==> src/rtl/student_iis_pkg.sv <==
// Shared types for the codec-side I2S slave: FSM states, channel tags and the
// fixed one-bit I2S data delay after each LRCLK edge.
package student_iis_pkg;
  typedef enum logic [1:0] {ALIGN, DELAY, SHIFT, PAD} iis_slave_state_e;
  typedef enum logic {CH_LEFT, CH_RIGHT} iis_chan_e;
  localparam int I2S_DELAY_BITS = 1;
endpackage

==> src/rtl/student_iis_edge_sync.sv <==
// Two-flop synchroniser for one asynchronous input, plus one extra flop so that
// rise/fall pulses line up with the synchronised level.
module student_iis_edge_sync (
  input  logic clk_i,
  input  logic rst_i,
  input  logic d_i,
  output logic q_o,
  output logic rise_o,
  output logic fall_o
);
  logic [2:0] sync_q;

  always_ff @(posedge clk_i or posedge rst_i) begin
    if (rst_i) sync_q <= '0;
    else       sync_q <= {sync_q[1:0], d_i};
  end

  assign q_o    = sync_q[1];
  assign rise_o =  sync_q[1] & ~sync_q[2];
  assign fall_o = ~sync_q[1] &  sync_q[2];
endmodule

==> src/rtl/student_iis_codec_slave.sv <==
// Codec-side I2S slave: follows external BCLK/LRCLK, deserialises DAC data into
// L/R word pairs and serialises locally supplied L/R samples onto ADC data.
module student_iis_codec_slave
  import student_iis_pkg::*;
#(
  parameter int DATA_SIZE_RX = 24,
  parameter int DATA_SIZE_TX = 16,
  parameter int SLOT_BITS    = 32
) (
  input  logic                    clk_i,
  input  logic                    rst_i,
  input  logic                    AC_BCLK,
  input  logic                    AC_LRCLK,
  input  logic                    AC_DAC_SDATA,
  output logic                    AC_ADC_SDATA,
  input  logic [DATA_SIZE_TX-1:0] tx_left_i,
  input  logic [DATA_SIZE_TX-1:0] tx_right_i,
  output logic [DATA_SIZE_RX-1:0] rx_left_o,
  output logic [DATA_SIZE_RX-1:0] rx_right_o,
  output logic                    rx_valid_o,
  output logic                    frame_err_o
);
  localparam int CNT_W    = $clog2(SLOT_BITS);
  localparam int MAX_BITS = (DATA_SIZE_RX > DATA_SIZE_TX) ? DATA_SIZE_RX : DATA_SIZE_TX;
  localparam logic [CNT_W-1:0] RX_LIM  = CNT_W'(DATA_SIZE_RX);
  localparam logic [CNT_W-1:0] RX_LAST = CNT_W'(DATA_SIZE_RX - 1);
  localparam logic [CNT_W-1:0] TX_LIM  = CNT_W'(DATA_SIZE_TX);
  localparam logic [CNT_W-1:0] LAST    = CNT_W'(MAX_BITS - 1);
  localparam logic [CNT_W-1:0] SAT     = CNT_W'(SLOT_BITS - 1);

  // Bit 0: BCLK, bit 1: LRCLK, bit 2: DAC data -- identical latency keeps data aligned to bclk_rise.
  logic [2:0] raw, sync, rise, fall;
  logic       sync_unused;
  assign raw = {AC_DAC_SDATA, AC_LRCLK, AC_BCLK};

  for (genvar g = 0; g < 3; g++) begin : g_sync
    student_iis_edge_sync u_sync (
      .clk_i (clk_i),
      .rst_i (rst_i),
      .d_i   (raw[g]),
      .q_o   (sync[g]),
      .rise_o(rise[g]),
      .fall_o(fall[g])
    );
  end
  assign sync_unused = ^{sync[0], rise[2], fall[2]};

  logic bclk_rise, bclk_fall, lr_q, lr_edge, lr_fall, dac;
  assign bclk_rise = rise[0];
  assign bclk_fall = fall[0];
  assign lr_q      = sync[1];
  assign lr_fall   = fall[1];
  assign lr_edge   = rise[1] | fall[1];
  assign dac       = sync[2];

  iis_slave_state_e         state_q, state_d;
  iis_chan_e                chan_q, chan_d;
  logic [CNT_W-1:0]         cnt_q, cnt_d;
  logic [DATA_SIZE_RX-1:0]  rx_sr_q, rx_sr_d, stage_q, stage_d, rx_word;
  logic [DATA_SIZE_RX-1:0]  rx_l_q, rx_l_d, rx_r_q, rx_r_d;
  logic                     stage_ok_q, stage_ok_d;
  logic [DATA_SIZE_TX-1:0]  tx_l_q, tx_l_d, tx_r_q, tx_r_d, tx_sr_q, tx_sr_d;
  logic                     adc_q, adc_d, valid_q, valid_d, err_q, err_d;

  assign rx_word = {rx_sr_q[DATA_SIZE_RX-2:0], dac};

  always_comb begin
    state_d    = state_q;
    chan_d     = chan_q;
    cnt_d      = cnt_q;
    rx_sr_d    = rx_sr_q;
    stage_d    = stage_q;
    stage_ok_d = stage_ok_q;
    rx_l_d     = rx_l_q;
    rx_r_d     = rx_r_q;
    tx_l_d     = tx_l_q;
    tx_r_d     = tx_r_q;
    tx_sr_d    = tx_sr_q;
    adc_d      = adc_q;
    valid_d    = 1'b0;
    err_d      = 1'b0;
    if (state_q == ALIGN) begin
      adc_d = 1'b0;
      if (lr_fall) begin
        state_d = DELAY;
        chan_d  = CH_LEFT;
        tx_l_d  = tx_left_i;
        tx_r_d  = tx_right_i;
      end
    end else if (lr_edge) begin
      // A new slot always wins, even over a coincident bclk_rise (that rise is the delay bit).
      if (state_q == SHIFT && cnt_q < RX_LIM) begin
        err_d      = 1'b1;
        stage_ok_d = 1'b0;
      end
      state_d = DELAY;
      chan_d  = lr_q ? CH_RIGHT : CH_LEFT;
      cnt_d   = '0;
      adc_d   = 1'b0;
      if (lr_fall) begin
        tx_l_d = tx_left_i;
        tx_r_d = tx_right_i;
      end
    end else if (state_q == DELAY) begin
      adc_d = 1'b0;
      if (bclk_rise) begin
        state_d = SHIFT;
        cnt_d   = '0;
        tx_sr_d = (chan_q == CH_LEFT) ? tx_l_q : tx_r_q;
      end
    end else if (state_q == SHIFT) begin
      if (bclk_fall) begin
        adc_d   = (cnt_q < TX_LIM) && tx_sr_q[DATA_SIZE_TX-1];
        tx_sr_d = tx_sr_q << 1;
      end
      if (bclk_rise) begin
        if (cnt_q < RX_LIM) rx_sr_d = rx_word;
        if (cnt_q == RX_LAST) begin
          if (chan_q == CH_LEFT) begin
            stage_d    = rx_word;
            stage_ok_d = 1'b1;
          end else begin
            if (stage_ok_q) begin
              rx_l_d  = stage_q;
              rx_r_d  = rx_word;
              valid_d = 1'b1;
            end
            stage_ok_d = 1'b0;
          end
        end
        if (cnt_q == LAST) state_d = PAD;
        if (cnt_q != SAT)  cnt_d = cnt_q + CNT_W'(1);
      end
    end else begin
      adc_d = 1'b0;
      if (bclk_rise && cnt_q != SAT) cnt_d = cnt_q + CNT_W'(1);
    end
  end

  always_ff @(posedge clk_i or posedge rst_i) begin
    if (rst_i) begin
      state_q    <= ALIGN;
      chan_q     <= CH_LEFT;
      cnt_q      <= '0;
      rx_sr_q    <= '0;
      stage_q    <= '0;
      stage_ok_q <= 1'b0;
      rx_l_q     <= '0;
      rx_r_q     <= '0;
      tx_l_q     <= '0;
      tx_r_q     <= '0;
      tx_sr_q    <= '0;
      adc_q      <= 1'b0;
      valid_q    <= 1'b0;
      err_q      <= 1'b0;
    end else begin
      state_q    <= state_d;
      chan_q     <= chan_d;
      cnt_q      <= cnt_d;
      rx_sr_q    <= rx_sr_d;
      stage_q    <= stage_d;
      stage_ok_q <= stage_ok_d;
      rx_l_q     <= rx_l_d;
      rx_r_q     <= rx_r_d;
      tx_l_q     <= tx_l_d;
      tx_r_q     <= tx_r_d;
      tx_sr_q    <= tx_sr_d;
      adc_q      <= adc_d;
      valid_q    <= valid_d;
      err_q      <= err_d;
    end
  end

  assign AC_ADC_SDATA = adc_q;
  assign rx_left_o    = rx_l_q;
  assign rx_right_o   = rx_r_q;
  assign rx_valid_o   = valid_q;
  assign frame_err_o  = err_q;
endmodule

==> config.mk <==
export PLATFORM = ihp-sg13g2
export DESIGN_NAME = student_iis_codec_slave
export DESIGN_NICKNAME = d
export VERILOG_FILES = /design/src/rtl/student_iis_pkg.sv /design/src/rtl/student_iis_edge_sync.sv /design/src/rtl/student_iis_codec_slave.sv
export SDC_FILE = /design/constraint.sdc
export NUM_CORES = 1
export LEC_CHECK = 0
export BUFFER_PORTS_ARGS = -buffer_cell sg13g2_buf_2
export CELL_PAD_IN_SITES_DETAIL_PLACEMENT = 0
export CELL_PAD_IN_SITES_GLOBAL_PLACEMENT = 2
export CORE_MARGIN = 20
export CORE_UTILIZATION = 45
export DETAILED_ROUTE_END_ITERATION = 10
export GPL_ROUTABILITY_DRIVEN = 0
export PLACE_DENSITY = 0.82
export REMOVE_ABC_BUFFERS = 1
export SLEW_MARGIN = 25
export SYNTH_ARGS = -nofsm -noshare
export SYNTH_HDL_FRONTEND = slang
export SYNTH_SLANG_ARGS = --single-unit
==> constraint.sdc <==
create_clock -name clk_i -period 7.4 [get_ports clk_i]
set_clock_uncertainty 0.15 [all_clocks]
set_input_delay 0.74 -clock clk_i [delete_from_list [all_inputs] [get_ports clk_i]]
set_output_delay 0.74 -clock clk_i [all_outputs]
set_load 0.03 [all_outputs]
==> ihp-sg13g2_excerpts/config.mk <==
# From ihp-sg13g2/config.mk (excerpt)
# A value set with ?= is a default, which the design's own settings replace.
export DONT_USE_CELLS += \
sg13g2_lgcp_1 \
sg13g2_sighold \
sg13g2_slgcp_1 \
sg13g2_dfrbp_2
export IO_PLACER_V ?= Metal2
export IO_PLACER_H ?= Metal3
export CORE_MARGIN ?= 17.5
export PLACE_DENSITY ?= 0.65
export MIN_ROUTING_LAYER    ?= Metal2
export MAX_ROUTING_LAYER    ?= Metal5
==> ihp-sg13g2_excerpts/tech.lef <==
# From ihp-sg13g2/lef/sg13g2_tech.lef (excerpt)
LAYER Metal1
  TYPE ROUTING ;
  DIRECTION HORIZONTAL ;
  PITCH 0.42 ;
  WIDTH 0.16 ;
END Metal1
LAYER Metal2
  TYPE ROUTING ;
  DIRECTION VERTICAL ;
  PITCH 0.48 ;
  WIDTH 0.20 ;
END Metal2
LAYER Metal3
  TYPE ROUTING ;
  DIRECTION HORIZONTAL ;
  PITCH 0.42 ;
  WIDTH 0.20 ;
END Metal3
LAYER Metal4
  TYPE ROUTING ;
  DIRECTION VERTICAL ;
  PITCH 0.48 ;
  WIDTH 0.20 ;
END Metal4
LAYER Metal5
  TYPE ROUTING ;
  DIRECTION HORIZONTAL ;
  PITCH 0.42 ;
  WIDTH 0.20 ;
END Metal5
# From ihp-sg13g2/lef/sg13g2_stdcell.lef (excerpt)
SITE CoreSite
  CLASS CORE ;
  SIZE 0.48 BY 3.78 ;
END CoreSite
==> ihp-sg13g2_excerpts/setRC.tcl <==
# From ihp-sg13g2/setRC.tcl (excerpt)
# kohm/um and pF/um, for estimates until the routed wires are extracted.
set_layer_rc -layer Metal2 -resistance 2.53519E-03 -capacitance 1.69121E-04
set_layer_rc -layer Metal3 -resistance 1.54329E-03 -capacitance 1.82832E-04
set_layer_rc -layer Metal4 -resistance 6.31424E-04 -capacitance 1.66454E-04
set_layer_rc -layer Metal5 -resistance 6.84051E-04 -capacitance 8.57431E-05
set_wire_rc -signal -resistance 2.07259E-03 -capacitance 1.73072E-04
set_wire_rc -clock -resistance 2.48603E-03 -capacitance 1.44812E-04
==> ihp-sg13g2_excerpts/cells.lib <==
/* An excerpt, not the whole library; the values are those that the flow read. It holds, for a
   selection of cell families, the type with the most total area after synthesis. It also covers
   part of the worst setup path after synthesis. Some of that path's arcs have their delay table, in
   full. Other cells, attributes and tables are omitted. */
/* ihp-sg13g2/lib/sg13g2_stdcell_typ_1p20V_25C.lib */
library (sg13g2_stdcell_typ_1p20V_25C) {
  delay_model : table_lookup;
  capacitive_load_unit (1,pf);
  leakage_power_unit : "1pW";
  time_unit : "1ns";
  voltage_unit : "1V";
  nom_temperature : 25;
  nom_voltage : 1.2;
  operating_conditions (sg13g2_stdcell_typ_1p20V_25C) {
    process : 1;
    temperature : 25;
    voltage : 1.2;
  }
  lu_table_template (TIMING_DELAY_7x7ds1) {
    variable_1 : input_net_transition;
    variable_2 : total_output_net_capacitance;
  }
  cell (sg13g2_a21oi_1) {
    area : 9.072;
    cell_leakage_power : 114.477;
    pin (Y) {
      direction : "output";
      function : "!((A1*A2)+B1)";
      max_capacitance : 0.3;
    }
    pin (A1) {
      direction : "input";
      capacitance : 0.00301392;
      rise_capacitance : 0.00298592;
      fall_capacitance : 0.00304192;
    }
    pin (A2) {
      direction : "input";
      capacitance : 0.00304949;
      rise_capacitance : 0.00309582;
      fall_capacitance : 0.00300316;
    }
    pin (B1) {
      direction : "input";
      capacitance : 0.00287829;
      rise_capacitance : 0.0029488;
      fall_capacitance : 0.00280779;
    }
  }
  cell (sg13g2_dfrbpq_1) {
    area : 48.9888;
    cell_leakage_power : 510.516;
    pin (Q) {
      direction : "output";
      function : "IQ";
      max_capacitance : 0.3;
      timing () {
        related_pin : "CLK";
        timing_sense : non_unate;
        timing_type : rising_edge;
        cell_rise (TIMING_DELAY_7x7ds1) {
          index_1 ("0.0186, 0.0966, 0.174, 0.3294, 0.6408, 1.263, 2.5074");
          index_2 ("0.001, 0.0234, 0.039, 0.0648, 0.108, 0.18, 0.3");
          values ( \
            "0.156312, 0.221556, 0.264872, 0.336742, 0.456284, 0.655461, 0.98727", \
            "0.193883, 0.259702, 0.303134, 0.374646, 0.494267, 0.693571, 1.02603", \
            "0.219552, 0.28525, 0.328671, 0.400172, 0.519756, 0.718981, 1.05283", \
            "0.258003, 0.323679, 0.367198, 0.438686, 0.558207, 0.75734, 1.0894", \
            "0.313349, 0.378983, 0.422406, 0.494019, 0.613563, 0.812697, 1.14462", \
            "0.389671, 0.455303, 0.498808, 0.570266, 0.689911, 0.889149, 1.22102", \
            "0.492522, 0.55849, 0.601935, 0.673454, 0.793027, 0.992345, 1.32417" \
          );
        }
      }
    }
    pin (CLK) {
      direction : "input";
      capacitance : 0.00276968;
      rise_capacitance : 0.00296935;
      fall_capacitance : 0.00253673;
    }
    pin (D) {
      direction : "input";
      capacitance : 0.00141962;
      rise_capacitance : 0.00140953;
      fall_capacitance : 0.00142972;
    }
    pin (RESET_B) {
      direction : "input";
      capacitance : 0.00508666;
      rise_capacitance : 0.00509659;
      fall_capacitance : 0.00507838;
    }
    ff (IQ,IQN) {
      clear : "RESET_B'";
      clocked_on : "CLK";
      next_state : "D";
    }
  }
  cell (sg13g2_mux2_1) {
    area : 18.144;
    cell_leakage_power : 246.339;
    pin (X) {
      direction : "output";
      function : "(!S*A0)+(S*A1)";
      max_capacitance : 0.3;
    }
    pin (A0) {
      direction : "input";
      capacitance : 0.00278055;
      rise_capacitance : 0.00282301;
      fall_capacitance : 0.00273808;
    }
    pin (A1) {
      direction : "input";
      capacitance : 0.00288461;
      rise_capacitance : 0.0029269;
      fall_capacitance : 0.00284232;
    }
    pin (S) {
      direction : "input";
      capacitance : 0.00505031;
      rise_capacitance : 0.00509659;
      fall_capacitance : 0.00500403;
    }
  }
  cell (sg13g2_nand3_1) {
    area : 9.072;
    pin (Y) {
      direction : "output";
      function : "!(A*B*C)";
      max_capacitance : 0.3;
      timing () {
        related_pin : "B";
        timing_sense : negative_unate;
        timing_type : combinational;
        cell_fall (TIMING_DELAY_7x7ds1) {
          index_1 ("0.0186, 0.0966, 0.174, 0.3294, 0.6408, 1.263, 2.5074");
          index_2 ("0.001, 0.0234, 0.039, 0.0648, 0.108, 0.18, 0.3");
          values ( \
            "0.0533148, 0.188643, 0.281644, 0.435409, 0.692412, 1.12095, 1.83511", \
            "0.0793009, 0.223065, 0.316535, 0.470481, 0.727995, 1.15692, 1.87092", \
            "0.0964369, 0.254611, 0.349713, 0.504202, 0.761771, 1.19054, 1.9057", \
            "0.119542, 0.308527, 0.411013, 0.569884, 0.82877, 1.25777, 1.97299", \
            "0.151558, 0.395689, 0.514605, 0.689952, 0.960926, 1.39386, 2.10871", \
            "0.19783, 0.52577, 0.675432, 0.886294, 1.19177, 1.65365, 2.38264", \
            "0.268195, 0.709684, 0.911292, 1.18024, 1.55747, 2.09096, 2.88425" \
          );
        }
      }
    }
    pin (A) {
      direction : "input";
      capacitance : 0.00287977;
      rise_capacitance : 0.00291574;
      fall_capacitance : 0.0028438;
    }
    pin (B) {
      direction : "input";
      capacitance : 0.00300949;
      rise_capacitance : 0.00311491;
      fall_capacitance : 0.00290407;
    }
    pin (C) {
      direction : "input";
      capacitance : 0.00297917;
      rise_capacitance : 0.00310025;
      fall_capacitance : 0.00285809;
    }
  }
  cell (sg13g2_nor2_2) {
    area : 10.8864;
    pin (Y) {
      direction : "output";
      function : "!(A+B)";
      max_capacitance : 0.3;
      timing () {
        related_pin : "A";
        timing_sense : negative_unate;
        timing_type : combinational;
        cell_rise (TIMING_DELAY_7x7ds1) {
          index_1 ("0.0186, 0.0966, 0.174, 0.3294, 0.6408, 1.263, 2.5074");
          index_2 ("0.001, 0.0234, 0.039, 0.0648, 0.108, 0.18, 0.3");
          values ( \
            "0.0393946, 0.106203, 0.15156, 0.226241, 0.351065, 0.55913, 0.905332", \
            "0.0627281, 0.136898, 0.183051, 0.258155, 0.383367, 0.591488, 0.938075", \
            "0.0745904, 0.16073, 0.209575, 0.286174, 0.411712, 0.620061, 0.966714", \
            "0.0886413, 0.198483, 0.254663, 0.338018, 0.468399, 0.678387, 1.02547", \
            "0.103554, 0.253653, 0.325128, 0.424193, 0.570256, 0.792368, 1.14477", \
            "0.12346, 0.326083, 0.422011, 0.551189, 0.728166, 0.984079, 1.36435", \
            "0.151259, 0.4223, 0.551574, 0.725507, 0.961217, 1.27751, 1.72753" \
          );
        }
      }
    }
    pin (A) {
      direction : "input";
      capacitance : 0.00580332;
      rise_capacitance : 0.0057576;
      fall_capacitance : 0.00584904;
    }
    pin (B) {
      direction : "input";
      capacitance : 0.00560432;
      rise_capacitance : 0.00575112;
      fall_capacitance : 0.00545751;
    }
  }
  cell (sg13g2_nor2b_1) {
    area : 9.072;
    cell_leakage_power : 130.258;
    pin (Y) {
      direction : "output";
      function : "!(A+!B_N)";
      max_capacitance : 0.3;
    }
    pin (A) {
      direction : "input";
      capacitance : 0.00292348;
      rise_capacitance : 0.00299738;
      fall_capacitance : 0.00284958;
    }
    pin (B_N) {
      direction : "input";
      capacitance : 0.00226593;
      rise_capacitance : 0.00229613;
      fall_capacitance : 0.00223574;
    }
  }
  cell (sg13g2_o21ai_1) {
    area : 9.072;
    cell_leakage_power : 126.64;
    pin (Y) {
      direction : "output";
      function : "!((A1+A2)*B1)";
      max_capacitance : 0.3;
    }
    pin (A1) {
      direction : "input";
      capacitance : 0.00337155;
      rise_capacitance : 0.00346418;
      fall_capacitance : 0.00327892;
    }
    pin (A2) {
      direction : "input";
      capacitance : 0.0033406;
      rise_capacitance : 0.00352754;
      fall_capacitance : 0.00315366;
    }
    pin (B1) {
      direction : "input";
      capacitance : 0.00320963;
      rise_capacitance : 0.00329962;
      fall_capacitance : 0.00311964;
    }
  }
}
# The excerpt's cells in the synthesized netlist
# synth_cell_usage
lib_cell	n	total_area_um2
dfrbpq_1	163	7985.2
mux2_1	146	2649.0
a21oi_1	32	290.3
nor2b_1	21	190.5
o21ai_1	16	145.2
nand3_1	4	36.3
nor2_2	3	32.7
types not in the excerpt (19)	86	834.5
all cells	471	12163.6

# Cell delays on the worst setup path before layout
# Ideal clock, no wire load.
# synth_launch
path_kind	register -> register
launch_clock_arrival_ns	0.0000
# synth_path_arcs
lib_cell	arc	edge_in_out	input_transition_ns	fanout	load_cap_pF	arc_delay_ns
dfrbpq_1	CLK to Q	rise to rise	0.0000	1	0.0087	0.1698
buf_8	A to X	rise to rise	0.0467	7	0.0211	0.0774
nand3_1	B to Y	rise to fall	0.0253	3	0.0118	0.1211
nor3_2	B to Y	fall to rise	0.1234	3	0.0141	0.1555
nand2_2	B to Y	rise to fall	0.1320	2	0.0113	0.0907
nor2_2	A to Y	fall to rise	0.0578	3	0.0164	0.0997
buf_8	A to X	rise to rise	0.0918	10	0.0582	0.1141
buf_8	A to X	rise to rise	0.0447	10	0.0510	0.0882
mux2_1	S to X	rise to fall	0.0395	1	0.0014	0.1488
# synth_capture
t_arrival_ns	1.0653
required_ns	7.1276
slack_ns	6.0623

==> run summary <==
Fmax - 0.4880 GHz
Status - finished with violations
Ports - 88
Diodes inserted - 0
Arrival time worst endpoint - 2.15 ns
Final-stage net count - 672
TritonCTS Buffers - 49
Setup Crit Path Kind - reg -> reg
Critical path cell sequence - nand3_1 -> nor3_2 -> nand2_2 -> nor2_2 -> buf_1 -> buf_1 -> buf_1 -> mux2_1
Placed wire-length estimate - 13,580 um
Max FO, Critical Path - 8
Post_cts resized - 0
Most frequent cells after synthesis - dfrbpq_1 (163), mux2_1 (146), a21oi_1 (32)
Finished Layout Cells - 636
FF-to-FF Start - cnt_q[0]$_DFFE_PP0P_
# fillers - 1,285
Setup TNS Final - 0 ns
Slowest stage delay, CP - 0.24 ns
# Post-CTS Setup Buffers - 0
Most used cell, CP - buf_1
Multi-input logic area - 0.003816 mm2
Metal3 wire len - 9041 um
Clk sinks - 163
Power per cell area - 162.0 mW/mm2
R2R cell count - 8
Largest net degree at the start of global routing - 17
Number of tapcells - 0
Reg2Reg Setup Slack - 5.35 ns
Area leader, netlist - dfrbpq_1
Relative slew slack - 85.16%
Port-buffer cells - 87
CTS clk-pin slew, worst paths - 0.03 ns
Leakage - 836.7 nW
Clock Path Buffers - 3
Netlist Area Pre-Place - 0.01216 mm2
Drt wl/cell - 29.06 um
VDD IR max - 1.931 mV
Worst Hold Class - reg -> reg
Synth Flop Type - dfrbpq_1
CP endpoint - rx_left_o[13]$_DFFE_PP0P_
Max Slew Vio Count - 0
Final ANT Viol Nets - 0
Synth cell types - 26
Die area - 0.04178 mm2
Share of cells above drive strength 1 - 22.17%
Yosys reg bits - 163
H-tree levels - 5
Post-Place Cells - 584
Register area share after synthesis - 65.65%
Initial Utilization - 46.67%
Worst setup SP type - flop
Synth Area per Inst - 25.83 um2
GRT overflow - 0
Vias in the first global route - 4,288
Total GRT Usage - 6.090%
Reg2reg end - rx_left_o[13]$_DFFE_PP0P_
Die extent in x - 204.4 um
Hold Violations, Final - 0
Crit share post-route - 27.69%
CTS Hold Bufs - 0
Detailed Routing Iterations Pass 1 - 4
Layout area overhead - 19.45%
Global-route wire length before repair - 29,280 um
DR top layer - Metal4
Clock tree from TritonCTS - built
Clock latency on the worst-skew pair - 0.37 ns
Site Rows - 42
Core Area - 0.02606 mm2
Routed Metal4 length - 118 um
Top-area cell type share of the netlist area - 65.65%
Vias per cell - 6.057
Yosys synthesis warning count - 1
Failing checks - max-fanout violations
Die Height - 204.4 um
Reg area - 0.007985 mm2
Max-fanout violation count - 1
Total number of vias - 3,852
Most frequent cell after synthesis - dfrbpq_1
Setup violators final - 0
Area contributors post-synth - dfrbpq_1 (66%), mux2_1 (22%), a21oi_1 (2.4%)
DRT Metal2 WL - 9320 um
Initial antenna violation count - 0
Min cycle time layout - 2.049 ns
WP data required - 7.50 ns
Total Power - 2.354 mW
Initial DRC count - 123
Synthesized instance count - 471
Clock root cell - buf_8
# DRC - 0
Worst Tran Pin Value - 0.3721 ns
Endpoint class of the critical path - flop
Worst setup startpoint - cnt_q[0]$_DFFE_PP0P_
Setup repair after global routing missed its margin - no
Routed Wire Length - 18,480 um
CP max-delay cell - dfrbpq_1
Max cap viols - 0
[where the power goes]
part           total [mW]  internal, mW  switching [mW]
Sequential           1.31          1.28          0.0261
Clock               0.924         0.641           0.282
Combinational       0.121        0.0663          0.0542
[sequential cells by signal, summed over array words and instances, names as in the netlist]
register,flops
rx_left_o,24
rx_right_o,24
stage_q,24
rx_sr_q,23
tx_l_q,16
tx_r_q,16
tx_sr_q,16
g_sync.u_sync.sync_q,8
cnt_q,5
state_q,2
AC_ADC_SDATA,1
chan_q,1
frame_err_o,1
rx_valid_o,1
stage_ok_q,1
[cells by family (layout without fill, tap and decap cells)]
group                  after synthesis  after routing  share of synthesized area, %
multiplexers                       146            146                         21.78
flip-flops                         163            163                         65.65
buffers and inverters               33            198                         2.983
AND/OR/NAND/NOR                     73             73                         5.206
AO/OA/AOI/OAI                       54             54                         4.146
XOR/XNOR                             2              2                        0.2387
[area by class of cell]
type	count	share of cell area [%]
Sequential cell	163	54.96
Multi-Input combinational cell	275	26.26
Clock buffer	49	10.35
Timing Repair Buffer	141	8.129
Inverter	5	0.1873
Clock inverter	3	0.1124
[critical path, delay by kind of cell, from the launching register on]
kind,cells,cell delay [ns]
buffers and inverters,3,0.67
muxes,1,0.21
and+or+nand+nor,4,0.65
DFF,1,0.24
[worst min path at each step]
stage / from / endpoint / cells after the start
3_5_place_dp: g_sync[2].u_sync.sync_q[0]$_DFF_PP0_ / g_sync[2].u_sync.sync_q[1]$_DFF_PP0_ / 0
5_1_grt: g_sync[0].u_sync.sync_q[0]$_DFF_PP0_ / g_sync[0].u_sync.sync_q[1]$_DFF_PP0_ / 0
6_report: g_sync[0].u_sync.sync_q[0]$_DFF_PP0_ / g_sync[0].u_sync.sync_q[1]$_DFF_PP0_ / 0
4_1_cts: g_sync[0].u_sync.sync_q[0]$_DFF_PP0_ / g_sync[0].u_sync.sync_q[1]$_DFF_PP0_ / 0
2_1_floorplan: g_sync[0].u_sync.sync_q[0]$_DFF_PP0_ / g_sync[0].u_sync.sync_q[1]$_DFF_PP0_ / 0
3_3_place_gp: g_sync[2].u_sync.sync_q[0]$_DFF_PP0_ / g_sync[2].u_sync.sync_q[1]$_DFF_PP0_ / 0
[per-layer routing]
metal	up-vias	GRT usage [%]
Metal5	-	0
Metal4	0	0
Metal3	18	10.87
Metal2	1722	13.77
Metal1	2112	-
[placed cells by master, fill, tap and decap left out, types with 2 or more instances in the layout]
master and instances:
buf_2 87, nand3_1 4, nor2b_1 21, nor2_2 3, nand2b_1 6, a21oi_1 32, buf_8 33, inv_1 8
dfrbpq_1 163, nand2_1 8, nor2_1 20, a22oi_1 4, buf_1 54, a21o_1 2, o21ai_1 16, buf_16 16
and2_1 3, mux2_1 146, nor3_1 3
[stage by stage]
step / hold WS, ns / worst slack [ns] / util, % / cell area [um2]
6_report: 0.04145 / 5.351 / 55.75 / 14530
3_3_place_gp: 0.03844 / 5.039 / 49.92 / 13010
5_1_grt: 0.04052 / 5.192 / 55.75 / 14530
2_1_floorplan: 0.03358 / 3.529 / - / 11830
3_5_place_dp: 0.03820 / 4.973 / 49.92 / 13010
4_1_cts: 0.03899 / 5.337 / 55.75 / 14530
(Power assumes the default switching activity.)
